==> config.mk <==
export PLATFORM = asap7
export DESIGN_NAME = spi_slave_rx
export DESIGN_NICKNAME = d
export VERILOG_FILES = /design/src/rtl/spi_slave_rx.sv
export SDC_FILE = /design/constraint.sdc
export NUM_CORES = 1
export LEC_CHECK = 0
export BUFFER_PORTS_ARGS = -buffer_cell BUFx2_ASAP7_75t_R
export CORE_MARGIN = 1
export CORE_UTILIZATION = 40
export CORNER = TC
export CTS_BUF_LIST = BUFx4_ASAP7_75t_R BUFx8_ASAP7_75t_R BUFx16f_ASAP7_75t_R
export DETAILED_ROUTE_END_ITERATION = 8
export GPL_TIMING_DRIVEN = 0
export SLEW_MARGIN = 10
export SYNTH_ARGS = -nofsm -noshare
export SYNTH_HDL_FRONTEND = slang
export SYNTH_SLANG_ARGS = --single-unit
==> constraint.sdc <==
# times in ps, capacitances in fF
create_clock -name clk -period 430 [get_ports clk]
set_clock_uncertainty 5 [all_clocks]
set_input_delay 43 -clock clk [delete_from_list [all_inputs] [get_ports clk]]
set_output_delay 43 -clock clk [all_outputs]
set_load 2 [all_outputs]
==> src/rtl/spi_slave_rx.sv <==
`timescale 1ns/1ps
// SPI mode 0 receive endpoint: oversamples sck/mosi/cs_n in the clk domain,
// deserialises MSB-first words and presents them on a valid/ready port.
// Ports:
//   clk, rst                   system clock, async active-high reset
//   sck, mosi, cs_n            raw SPI lines from the master
//   rx_data, rx_valid, rx_ready word output handshake
//   frame_err, overrun         1-cycle error pulses
//   active                     frame in progress
module spi_slave_rx #(
  parameter int SYNC_STAGES = 2,
  parameter int DATA_W      = 8
) (
  input  logic              clk,
  input  logic              rst,
  input  logic              sck,
  input  logic              mosi,
  input  logic              cs_n,
  output logic [DATA_W-1:0] rx_data,
  output logic              rx_valid,
  input  logic              rx_ready,
  output logic              frame_err,
  output logic              overrun,
  output logic              active
);

  localparam int CW = $clog2(DATA_W);

  typedef enum logic {IDLE, ACTIVE} state_t;

  state_t state_q, state_d;

  logic [SYNC_STAGES-1:0] sck_sync_q;
  logic [SYNC_STAGES-1:0] mosi_sync_q;
  logic [SYNC_STAGES-1:0] cs_sync_q;
  logic sck_q, cs_q;
  logic sck_s, mosi_s, cs_s;
  logic sck_rise, cs_rise, cs_fall;

  logic [DATA_W-1:0] shift_q, shift_d;
  logic [CW-1:0]     bit_cnt_q, bit_cnt_d;
  logic [DATA_W-1:0] rx_data_q, rx_data_d;
  logic              rx_valid_q, rx_valid_d;
  logic              frame_err_q, frame_err_d;
  logic              overrun_q, overrun_d;
  logic              word_done;
  logic [DATA_W-1:0] word;

  // Synchronisers plus one extra stage for edge detection.
  always_ff @(posedge clk or posedge rst) begin
    if (rst) begin
      sck_sync_q  <= '0;
      mosi_sync_q <= '0;
      cs_sync_q   <= '1;
      sck_q       <= 1'b0;
      cs_q        <= 1'b1;
    end else begin
      sck_sync_q  <= {sck_sync_q[SYNC_STAGES-2:0], sck};
      mosi_sync_q <= {mosi_sync_q[SYNC_STAGES-2:0], mosi};
      cs_sync_q   <= {cs_sync_q[SYNC_STAGES-2:0], cs_n};
      sck_q       <= sck_s;
      cs_q        <= cs_s;
    end
  end

  assign sck_s    = sck_sync_q[SYNC_STAGES-1];
  assign mosi_s   = mosi_sync_q[SYNC_STAGES-1];
  assign cs_s     = cs_sync_q[SYNC_STAGES-1];
  assign sck_rise = sck_s & ~sck_q;
  assign cs_rise  = cs_s & ~cs_q;
  assign cs_fall  = ~cs_s & cs_q;

  // State register.
  always_ff @(posedge clk or posedge rst) begin
    if (rst) state_q <= IDLE;
    else     state_q <= state_d;
  end

  // Next-state logic; a cs_n rise wins over a coincident sck rise.
  always_comb begin
    state_d = state_q;
    unique case (state_q)
      IDLE:    if (cs_fall) state_d = ACTIVE;
      ACTIVE:  if (cs_rise) state_d = IDLE;
      default: state_d = IDLE;
    endcase
  end

  // Output logic.
  always_comb begin
    active = (state_q == ACTIVE);
  end

  assign word = {shift_q[DATA_W-2:0], mosi_s};
  assign word_done = (state_q == ACTIVE) && !cs_rise && sck_rise &&
                     (bit_cnt_q == CW'(DATA_W-1));

  // Datapath next state.
  always_comb begin
    shift_d     = shift_q;
    bit_cnt_d   = bit_cnt_q;
    rx_data_d   = rx_data_q;
    rx_valid_d  = rx_valid_q;
    frame_err_d = 1'b0;
    overrun_d   = 1'b0;

    if (state_q == IDLE) begin
      if (cs_fall) begin
        shift_d   = '0;
        bit_cnt_d = '0;
      end
    end else if (cs_rise) begin
      // Partial word is dropped; output word is left untouched.
      frame_err_d = (bit_cnt_q != '0);
    end else if (sck_rise) begin
      shift_d = word;
      if (bit_cnt_q == CW'(DATA_W-1)) bit_cnt_d = '0;
      else                            bit_cnt_d = bit_cnt_q + 1'b1;
    end

    if (rx_valid_q && rx_ready) rx_valid_d = 1'b0;

    if (word_done) begin
      rx_data_d  = word;
      rx_valid_d = 1'b1;
      overrun_d  = rx_valid_q && !rx_ready;
    end
  end

  always_ff @(posedge clk or posedge rst) begin
    if (rst) begin
      shift_q     <= '0;
      bit_cnt_q   <= '0;
      rx_data_q   <= '0;
      rx_valid_q  <= 1'b0;
      frame_err_q <= 1'b0;
      overrun_q   <= 1'b0;
    end else begin
      shift_q     <= shift_d;
      bit_cnt_q   <= bit_cnt_d;
      rx_data_q   <= rx_data_d;
      rx_valid_q  <= rx_valid_d;
      frame_err_q <= frame_err_d;
      overrun_q   <= overrun_d;
    end
  end

  assign rx_data   = rx_data_q;
  assign rx_valid  = rx_valid_q;
  assign frame_err = frame_err_q;
  assign overrun   = overrun_q;

endmodule

# ---- Word level (Yosys, flattened, before mapping)
# Cells that the tools add are included.
dict set report op_classes {
  n_addsub 1
  eq_ne 3
  mux 17
  bitwise 7
  n_reduce_logical 11
}
# op count
set ops {}
lappend ops {{2-to-1 mux 7 bit} 4}
lappend ops {{2-to-1 mux 3 bit} 5}
lappend ops {{2-to-1 mux 1 bit} 7}
lappend ops {{logical AND 1 bit} 5}
lappend ops {{NOT 1 bit} 4}
lappend ops {{nonzero test 2 bit} 2}
lappend ops {{adder 3 x 1 -> 3 bit, second input constant} 1}
lappend ops {{bitwise AND 1 bit} 3}
lappend ops {{equality test 3 bit, second input constant} 1}
lappend ops {{AND reduction 3 bit} 1}
lappend ops {{nonzero test 3 bit} 1}
lappend ops {{zero test 1 bit} 2}
lappend ops {{!= test 2 x 1 -> 1 bit, second input constant} 1}
lappend ops {{!= test 2 bit, second input constant} 1}
lappend ops {{case mux 1 bit (2 select lines)} 1}
dict set report totals {
  regBits 30
  in_bits 6
  out_inout_bits 12
}

# ---- Depth between registers and ports, before layout
# Gate-level depths: netlist of the first run.
dict set report logic_depth {
  word_depth 7
  ltp_mapped 5
}

# ---- Worst setup path before layout of the first run
# Ideal clock, no wire load.
dict set report synth_timing {
  path_kind {reg-to-reg}
  from {register bit_cnt_q[0]}
  to {register rx_data_q[5], in the netlist rx_data[5]}
  setup_time_ps 18.9
  arrival_ps 198.0
  required_ps 406.1
  slack_ps 208.2
  path_stages_with_launch 5
  n_path_buf 1
  synth_period_minus_slack_ps 221.8
  path_cell_list {DFFASRHQNx1 OR4x1 BUFx3 NOR2x2 OA21x2}
}
dict set report synth_via {
  elab_chain_cells 2
}
# item line_no
set synth_rtl {}
lappend synth_rtl {{start, declared} 41} ;# logic [CW-1:0] bit_cnt_q, bit_cnt_d;
lappend synth_rtl {{start signal, assigned} 140} ;# bit_cnt_q <= bit_cnt_d;
lappend synth_rtl {{equality test 3 bit} 96} ;# (bit_cnt_q == CW'(DATA_W-1));
lappend synth_rtl {{logical AND 1 bit} 95} ;# assign word_done = (state_q == ACTIVE) && !cs_rise && sck_rise &&
lappend synth_rtl {{end signal, assigned} 141} ;# rx_data_q <= rx_data_d;
lappend synth_rtl {{end, declared} 42} ;# logic [DATA_W-1:0] rx_data_q, rx_data_d;
# Every way passes these cells.
# A chain may end at the register's enable or synchronous reset.

# ---- Worst setup path after layout of the first run
dict set report layout_timing {
  from {register state_q, in the netlist active}
  to {output port active}
}
# item line_no
set layout_rtl {}
lappend layout_rtl {{start, declared} 31} ;# state_t state_q, state_d;
lappend layout_rtl {{start signal, assigned} 76} ;# else state_q <= state_d;
lappend layout_rtl {{end, declared} 24} ;# output logic active
# No word-level cell between the ends.

==> impl_metrics.toml, run 1 <==
[outcome]
status = "finished clean"

[critical_path]
cpMostUsedCell = "BUFx2"
crit_slowest_cell = "DFFASRHQNx1"
arrival_ps = 229
path_buf_inv = 3
crit_fanout = 10
critPathLaunchType = "flip-flop"
path_class = "reg2out"
cpLargestDelayFamily = "buffers and inverters"
cp.required_ps = 382
worst_path_largest_cell_delay_ps = 78
reg2reg_setup_slack_ps = 189
worstPathCellList = "INVx1 > BUFx2 > BUFx2"
worst_setup_path_end_kind = "output port"

[synthesis]
syn-mean-instance-area_um2 = 0.1514
synthArstFlopShare_pct = 100.0
synth_common_cells = "INVx1, DFFASRHQNx1, AND3x1, NOR2x1, AO21x1"
ys_seq_area_share_pct = 59.14
netlist_instances = 127
synth_top_area_share_pct = 59.14
synth.most_common_cell = "INVx1"
synth_warnings = 1
synth_area_leaders = "DFFASRHQNx1, INVx1, AND3x1"
ys_ff_latch = 30
synth_ff_type = "DFFASRHQNx1"
synth_top_area_cell = "DFFASRHQNx1"
netlist_area_um2 = 19.23
ys_types = 22

[pwr]
p_per_area_nw_per_um2 = 5975
peakVddDrop_uv = 1034
leakage_nw = 16.37

[timing]
hold_violations = 0
tightest_slew_ps = 256.8
final_max_slew_viol_count = 0
tns_ps = 0
relSlewSlack_pct = 19.75
whs_ps = 5.115
fmax_mhz = 3605
rsz0062_at_grt = "false"
min_period_over_period_pct = 64.50
fin_crit_ps = 277.4
setup_viol = 0

[clock_network]
root_buffer = "BUFx4"
cts_buffer_depth = 2
cts_made_buffers = 5
clk_pin_slew_ps = 19
h-tree-depth = 2
clk_latency_ps = 53
cts_tree = "done"
cts.sinks = 30

[layout]
diodes = 0
area_growth_pct = 27.29
seq_area_um2 = 11.37
nets = 192
multi_input_area_um2 = 5.905
drive_above_1_share_pct = 27.81
nFillCells = 263

[route]
drtIter0Drc = 45
viasPerCell = 5.232
wl_um = 307
wl_per_cell_um = 1.295
postRouteAntennaNets = 0
via_count = 1240
dr.pass1.iters = 2
drc = 0

[worst_hold_path]
hold_path.class = "in2reg"

[placement]
numPortBuffers = 17
dpl.hpwl_um = 214.6
place_congestion = 0.5024

[die]
rows = 25
die_area_um2 = 79.80
ios = 18
coreArea_um2 = 46.29
start_util_pct = 41.54
die_w_um = 8.933
die_h_um = 8.933

[job]
cap_violations = 0

[grt]
grt_usage_pct = 5.401
grt_max_degree = 31
grt_pass1_wl_um = 532
grt-ovfl-total = 0
grt_pass1_vias = 1217
## cell type report
| type | count | share of cell area [%] |
|---|---|---|
| clock buffers | 7 | 3.216 |
| plain buffers | 5 | 1.906 |
| tie cells | 30 | 5.360 |
| flip-flops and latches | 30 | 46.46 |
| repair buffers | 23 | 6.849 |
| clock inverters | 1 | 0.2382 |
| multi-input cells | 59 | 24.12 |
| well taps | 50 | 5.956 |
| inverters | 32 | 5.896 |
## cells by family (layout without fill, tap and decap cells)
logic type,count (synthesis),after routing,synth area share (%)
adder cells (fa/ha/maj),1,1,0.6823
flip-flops,30,30,59.14
AO/OA/AOI/OAI,28,28,15.62
buffers and inverters,37,68,9.932
AND/OR/NAND/NOR,30,30,14.40
other,1,30,0.2274
## per-stage QoR
| step | cells | power (W) | setup WS [ps] | area, um^2 | utilization, % |
|---|---|---|---|---|---|
| final | 237 | 0.0001463 | 152.6 | 24.48 | 52.88 |
| after global routing | 237 | 0.0001515 | 141.4 | 24.48 | 52.88 |
| after CTS | 236 | 0.0001473 | 151.1 | 24.41 | 52.72 |
| after detailed placement | 223 | 0.00008648 | 192.3 | 23.20 | 50.11 |
| after global placement | 223 | 0.00008594 | 191.9 | 23.20 | 50.11 |
| after floorplan | 156 | 0.00008239 | 208.2 | 20.50 | - |
## tightest hold or removal path, cell delays in order
cell and delay (ps):
BUFx2 14, OR4x1 15, INVx1 7
## state kept, by name, indices dropped and copies added, names as in the netlist
signal,flops
shift_q,7
active,1
rx_data,8
cs_q,1
frame_err,1
mosi_sync_q,2
sck_sync_q,2
rx_valid,1
bit_cnt_q,3
overrun,1
cs_sync_q,2
sck_q,1
## cell usage in the layout (no fill, tap or decap), drive strengths merged, types with 2 or more instances in the layout
master	instances
AND3	11
OR4	4
NOR2	11
OR3	2
AOI21	7
OA21	8
BUF	35
TIEHI	30
AO32	2
INV	33
DFFASRHQN	30
AO21	9
## metal layers
metal,up-vias,GRT usage (%),routed length [um]
M7,-,0,0
M1,486,-,-
M2,674,10.24,107
M5,0,2.033,9
M3,64,11.53,163
M6,0,0,0
M4,16,2.571,27
## repair_timing
item / in CTS / in global routing
setup buffers: 0 / 0
gates resized for setup: 0 / 0
endpoints found under the hold margin: 3 / 1
hold buffers: 5 / 1
## where the power goes
group	internal [W]	switching (W)
Clock	0.0000333	0.0000270
Sequential	0.0000591	0.00000565
Combinational	0.00000926	0.0000118
Total	0.000102	0.0000445
## worst paths after layout
kind / depth (start not counted) / endpoint / start
worst max-delay path: 3 / active / active
worst min-delay path: 3 / overrun / rx_ready
worst max register to register: 4 / rx_data[5] / bit_cnt_q[0]
worst min register to register: 1 / mosi_sync_q[1] / mosi_sync_q[0]
max in group asynchronous: 2 / cs_sync_q[1] / rst
min in group asynchronous: 2 / mosi_sync_q[0] / rst
(Power assumes the default switching activity.)
==> inputs of run 2 (changes only) <==
==> constraint.sdc (replaced) <==
# times in ps, capacitances in fF
create_clock -name clk -period 260 [get_ports clk]
set_clock_uncertainty 5 [all_clocks]
set_input_delay 26 -clock clk [delete_from_list [all_inputs] [get_ports clk]]
set_output_delay 26 -clock clk [all_outputs]
set_load 2 [all_outputs]
==> impl_metrics.toml, run 2 (same netlist as run 1, synthesis figures left out) <==
[layout]
drive_above_1_share_pct = 29.69
design_area_um2 = 24.86
final_cell_mix = "INVx1, DFFASRHQNx1, TIEHIx1, BUFx2, AND3x1"
area_growth_pct = 29.26
largest_reg_flops = 8
diodes = 0
nets = 197
nFillCells = 264
final_common_cell = "INVx1"

[clock_network]
cts.sinks = 30
cts_tree = "done"
cts_made_buffers = 5
root_buffer = "BUFx4"
cts_resized = 0
clk_latency_ps = 53
cts_buffer_depth = 2
clk_pin_slew_ps = 19
h-tree-depth = 2

[placement]
place_ws_ps = 22.30
numPortBuffers = 17
place_congestion = 0.5024
dpl.hpwl_um = 214.6
placed_area_um2 = 23.20

[grt]
grt_pass1_wl_um = 538
grt-ovfl-total = 0
grt_max_degree = 31
grt_usage_pct = 5.502
grt_pass1_vias = 1241

[route]
wl_um = 312
highest_layer = "M5"
drc = 0
dr.pass1.iters = 2
routed-wl-m3_um = 169
postRouteAntennaNets = 0
viasPerCell = 5.161
drtIter0Drc = 25
m4WireLength_um = 25
via_count = 1249
wl_m2_um = 109
wl_per_cell_um = 1.289

[die]
ios = 18
coreArea_um2 = 46.29
die_h_um = 8.933
rows = 25
start_util_pct = 41.54
die_w_um = 8.933
die_area_um2 = 79.80

[pwr]
leakage_nw = 16.74
p_per_area_nw_per_um2 = 9794
peakVddDrop_uv = 1675

[critical_path]
path_class = "reg2reg"
crit_fanout = 10
crit_slowest_cell = "DFFASRHQNx1"
worstReg2RegStart = "active"
worst_setup_path_end_kind = "flip-flop"
reg2reg_setup_slack_ps = 18
arrival_ps = 272
cpMostUsedCell = "BUFx3"
rr_worst_depth = 5
cp.depth = 5
worst_path_largest_cell_delay_ps = 62
worstPathCellList = "BUFx3 > OR4x1 > BUFx3 > NOR2x2 > OA21x2"
critPathLaunchType = "flip-flop"
path_buf_inv = 2
critPathLaunch = "active"
cpLargestDelayFamily = "simple AND/OR/NAND/NOR gates"
cp.required_ps = 291

[timing]
relSlewSlack_pct = 18.21
tightest_slew_ps = 261.7
tns_ps = 0
min_period_over_period_pct = 92.97
final_max_slew_viol_count = 0
hold_violations = 0
setup_ws_ps = 18.28
fmax_mhz = 4137
setup_viol = 0
fin_crit_ps = 241.7
rsz0062_at_grt = "false"

[worst_hold_path]
hold_path.class = "in2reg"
hold_start = "rx_ready"
holdPathStages = 4

[outcome]
status = "finished clean"

[job]
cap_violations = 0
==> run 2: cell count changes in the layout (fill, tap and decap cells not counted), sizes merged <==
cell	delta
BUF	+5
==> run 2: layout make-up <==
| type | count | area, um^2 | share of cell area [%] |
|---|---|---|---|
| Clock inverter | 1 | 0.05832 | 0.2346 |
| Tap cell | 50 | 1.458 | 5.865 |
| Sequential cell | 30 | 11.37 | 45.75 |
| Inverter | 32 | 1.443 | 5.806 |
| Timing Repair Buffer | 28 | 2.056 | 8.270 |
| Multi-Input combinational cell | 59 | 5.905 | 23.75 |
| Clock buffer | 7 | 0.7873 | 3.167 |
| Buffer | 5 | 0.4666 | 1.877 |
| Tie cell | 30 | 1.312 | 5.279 |
==> run 2: final timing paths <==
path	endpoint
max	rx_data[5]
min	overrun
max reg2reg	rx_data[5]
min reg2reg	mosi_sync_q[1]
max in group asynchronous	cs_sync_q[0]
min in group asynchronous	mosi_sync_q[0]
==> run 2: stage by stage <==
step	hold WS (ps)	power [W]	instances	util, %
3_5_place_dp	26.46	0.0001430	223	50.11
4_1_cts	2.314	0.0002456	242	53.70
5_1_grt	4.673	0.0002523	242	53.70
6_report	3.981	0.0002435	242	53.70
2_1_floorplan	10.62	0.0001363	156	-
3_3_place_gp	26.54	0.0001421	223	50.11
==> run 2: routing by layer <==
metal | vias to the layer above | GRT usage (%)
M7 | - | 0
M6 | 0 | 0
M5 | 0 | 2.033
M4 | 16 | 2.571
M3 | 62 | 12.05
M2 | 675 | 10.14
M1 | 496 | -
==> run 2: power breakdown <==
group	total [W]	switching (W)	leakage (nW)	internal, W
combinational	0.0000372	0.0000206	11.1	0.0000166
clock	0.0000996	0.0000445	1.01	0.0000551
sequential	0.000107	0.00000879	4.63	0.0000978
total	0.000243	0.0000739	16.7	0.000170
==> run 2: worst register-to-register path, delay by kind of cell (launching register included) <==
family | cells | stage delay (ps)
DFF | 1 | 62
and+or+nand+nor | 2 | 70
AOI/OAI and AO/OA | 1 | 32
buffers and inverters | 2 | 56
==> run 2: repair_timing <==
| item | in CTS | in global routing |
|---|---|---|
| setup endpoints to repair | 1 | 0 |
| hold endpoints to repair | 5 | 0 |
| hold buffers | 10 | 0 |
| setup buffers | 1 | 0 |
==> inputs of run 3 (changes only) <==
--- a/config.mk
+++ b/config.mk
@@ -5,11 +5,11 @@
 export SDC_FILE = /design/constraint.sdc
 export NUM_CORES = 1
 export LEC_CHECK = 0
+export ABC_AREA = 1
 export BUFFER_PORTS_ARGS = -buffer_cell BUFx2_ASAP7_75t_R
 export CORE_MARGIN = 1
 export CORE_UTILIZATION = 40
 export CORNER = TC
-export CTS_BUF_LIST = BUFx4_ASAP7_75t_R BUFx8_ASAP7_75t_R BUFx16f_ASAP7_75t_R
 export DETAILED_ROUTE_END_ITERATION = 8
 export GPL_TIMING_DRIVEN = 0
 export SLEW_MARGIN = 10
==> impl_metrics.toml, run 3 <==
[outcome]
status = "finished clean"

[clock_network]
root_buffer = "BUFx2"
cts_setup_buffers = 0
h-tree-depth = 2
cts_made_buffers = 5
clk_latency_ps = 50
clk_pin_slew_ps = 27
cts.sinks = 30
cts_buffer_depth = 2
cts_tree = "done"

[critical_path]
critPathLaunch = "cs_sync_q[1]"
worst_setup_path_end_kind = "flip-flop"
arrival_ps = 266
worstReg2RegStart = "cs_sync_q[1]"
crit_fanout = 10
cp.required_ps = 287
path_class = "reg2reg"
rr_worst_depth = 4
critPathLaunchType = "flip-flop"

[timing]
final_max_slew_viol_count = 0
fmax_mhz = 4184
whs_ps = 9.425
relSlewSlack_pct = 78.13
rsz0062_at_grt = "false"
min_period_over_period_pct = 91.92
tightest_slew_ps = 69.97
setup_viol = 0
fin_crit_ps = 239.0
tns_ps = 0
hold_violations = 0

[placement]
dpl.hpwl_um = 258.7
numPortBuffers = 17
place_congestion = 0.5045

[grt]
grt_pass1_vias = 1422
grt_usage_pct = 5.351
grt_pass1_wl_um = 608
grt_max_degree = 31
grt-ovfl-total = 0

[route]
dr.pass1.iters = 2
wl_um = 352
drtIter0Drc = 29
wl_per_cell_um = 1.289
postRouteAntennaNets = 0
via_count = 1389
drc = 0
wl_m2_um = 125
routed-wl-m3_um = 187
m4WireLength_um = 26
viasPerCell = 5.088

[pwr]
p_sw_share_pct = 42.01
seq_power_share_pct = 41.2
power_frac_comb_pct = 41.2
pwr-share-clk_pct = 17.6
p_switching_w = 0.0001820
leakage_nw = 19.50
p_per_area_nw_per_um2 = 14670
power_w = 0.0004332
intPower_w = 0.0002512
peakVddDrop_uv = 2509

[die]
die_area_um2 = 93.78
die_w_um = 9.684
coreArea_um2 = 57.56
rows = 28
die_h_um = 9.684
start_util_pct = 41.03
ios = 18

[synthesis]
ys_seq_area_share_pct = 48.15
synth_common_cells = "DFFASRHQNx1, NOR2x1, INVx1, AOI21x1, OAI21x1"
syn-mean-instance-area_um2 = 0.1564
netlist_area_um2 = 23.62
synth_area_leaders = "DFFASRHQNx1, NOR2x1, NAND2x2"
synthArstFlopShare_pct = 100.0
synth.most_common_cell = "DFFASRHQNx1"
synth_ff_type = "DFFASRHQNx1"
ys_types = 20
netlist_instances = 151
synth_top_area_cell = "DFFASRHQNx1"
ys_ff_latch = 30
synth_warnings = 1
synth_top_area_share_pct = 48.15

[worst_hold_path]
hold_path.class = "in2async"

[layout]
final_common_cell = "BUFx2"
nets = 224
area_growth_pct = 25.00
nFillCells = 305
diodes = 0
largest_reg_flops = 8
drive_above_1_share_pct = 35.94
final_cell_mix = "BUFx2, DFFASRHQNx1, TIEHIx1, NOR2x1, INVx1"

[job]
cap_violations = 0
[run 3: changes by cell type after synthesis, moves of 4 or more]
cell / change
NOR2x1: +10
AOI21x1: +5
NOR2x2: +9
NAND3x1: +10
INVx1: -12
AO21x1: -8
INVx2: +9
AND3x1: -10
INVx3: +4
OAI21x1: +12
OA21x2: -8
NAND2x2: +11
[run 3: worst paths after layout]
| kind | to | slack (ps) |
|---|---|---|
| min in group clk | overrun | 10 |
| min reg2reg | sck_sync_q[1] | 38 |
| max | shift_q[5] | 21 |
| min | mosi_sync_q[0] | 9 |
| max in group asynchronous | cs_sync_q[0] | 170 |
| max reg2reg | shift_q[5] | 21 |
[run 3: area by class of cell]
| type | count | area (um^2) | share of cell area [%] |
|---|---|---|---|
| well taps | 56 | 1.633 | 5.531 |
| repair buffers | 31 | 2.464 | 8.346 |
| tie cells | 30 | 1.312 | 4.444 |
| inverters | 32 | 1.648 | 5.580 |
| flip-flops and latches | 30 | 11.37 | 38.52 |
| plain buffers | 5 | 0.6415 | 2.173 |
| clock buffers | 6 | 0.5395 | 1.827 |
| multi-input cells | 83 | 9.914 | 33.58 |
[run 3: per-layer routing]
| metal | up-vias | GRT usage (%) | share of wire [%] |
|---|---|---|---|
| M7 | - | 0 | 0 |
| M6 | 0 | 0 | 0 |
| M5 | 0 | 2.161 | 3.4 |
| M4 | 17 | 2.342 | 7.4 |
| M3 | 45 | 10.98 | 53 |
| M2 | 774 | 10.66 | 36 |
| M1 | 553 | - | - |
[run 3: logic make-up after synthesis]
kind of cell           Yosys count  synth area share, %
buffers and inverters           37                9.691
AOI/OAI and AO/OA               25                12.22
and+or+nand+nor                 58                29.75
DFF                             30                48.15
other                            1               0.1852
[run 3: timing repair]
action,in CTS,in global routing
hold endpoints to repair,5,7
gates resized for setup,0,0
hold buffers,7,5
[run 3: per-stage QoR]
step | util [%] | area (um^2) | std cells | worst slack, ps
after global routing | 51.29 | 29.52 | 273 | 13.40
after floorplan | - | 24.89 | 180 | 37.41
after CTS | 50.05 | 28.81 | 266 | 20.74
after detailed placement | 48.23 | 27.76 | 253 | 23.34
after global placement | 48.23 | 27.76 | 253 | 24.81
final | 51.29 | 29.52 | 273 | 21.02
[run 3: critical path, stage by stage (launching register included)]
cell and delay, ps:
DFFASRHQNx1 83, NAND3x1 42, BUFx2 51, AOI21x1 25, NOR2x2 13
[run 3: power groups by stage]
stage                     registers [W]  logic (W)  clock network [W]
after global placement         0.000182   0.000173                  0
after CTS                      0.000179   0.000178          0.0000769
final                          0.000178   0.000179          0.0000761
after floorplan                0.000180   0.000151                  0
after global routing           0.000180   0.000189          0.0000810
after detailed placement       0.000182   0.000176                  0
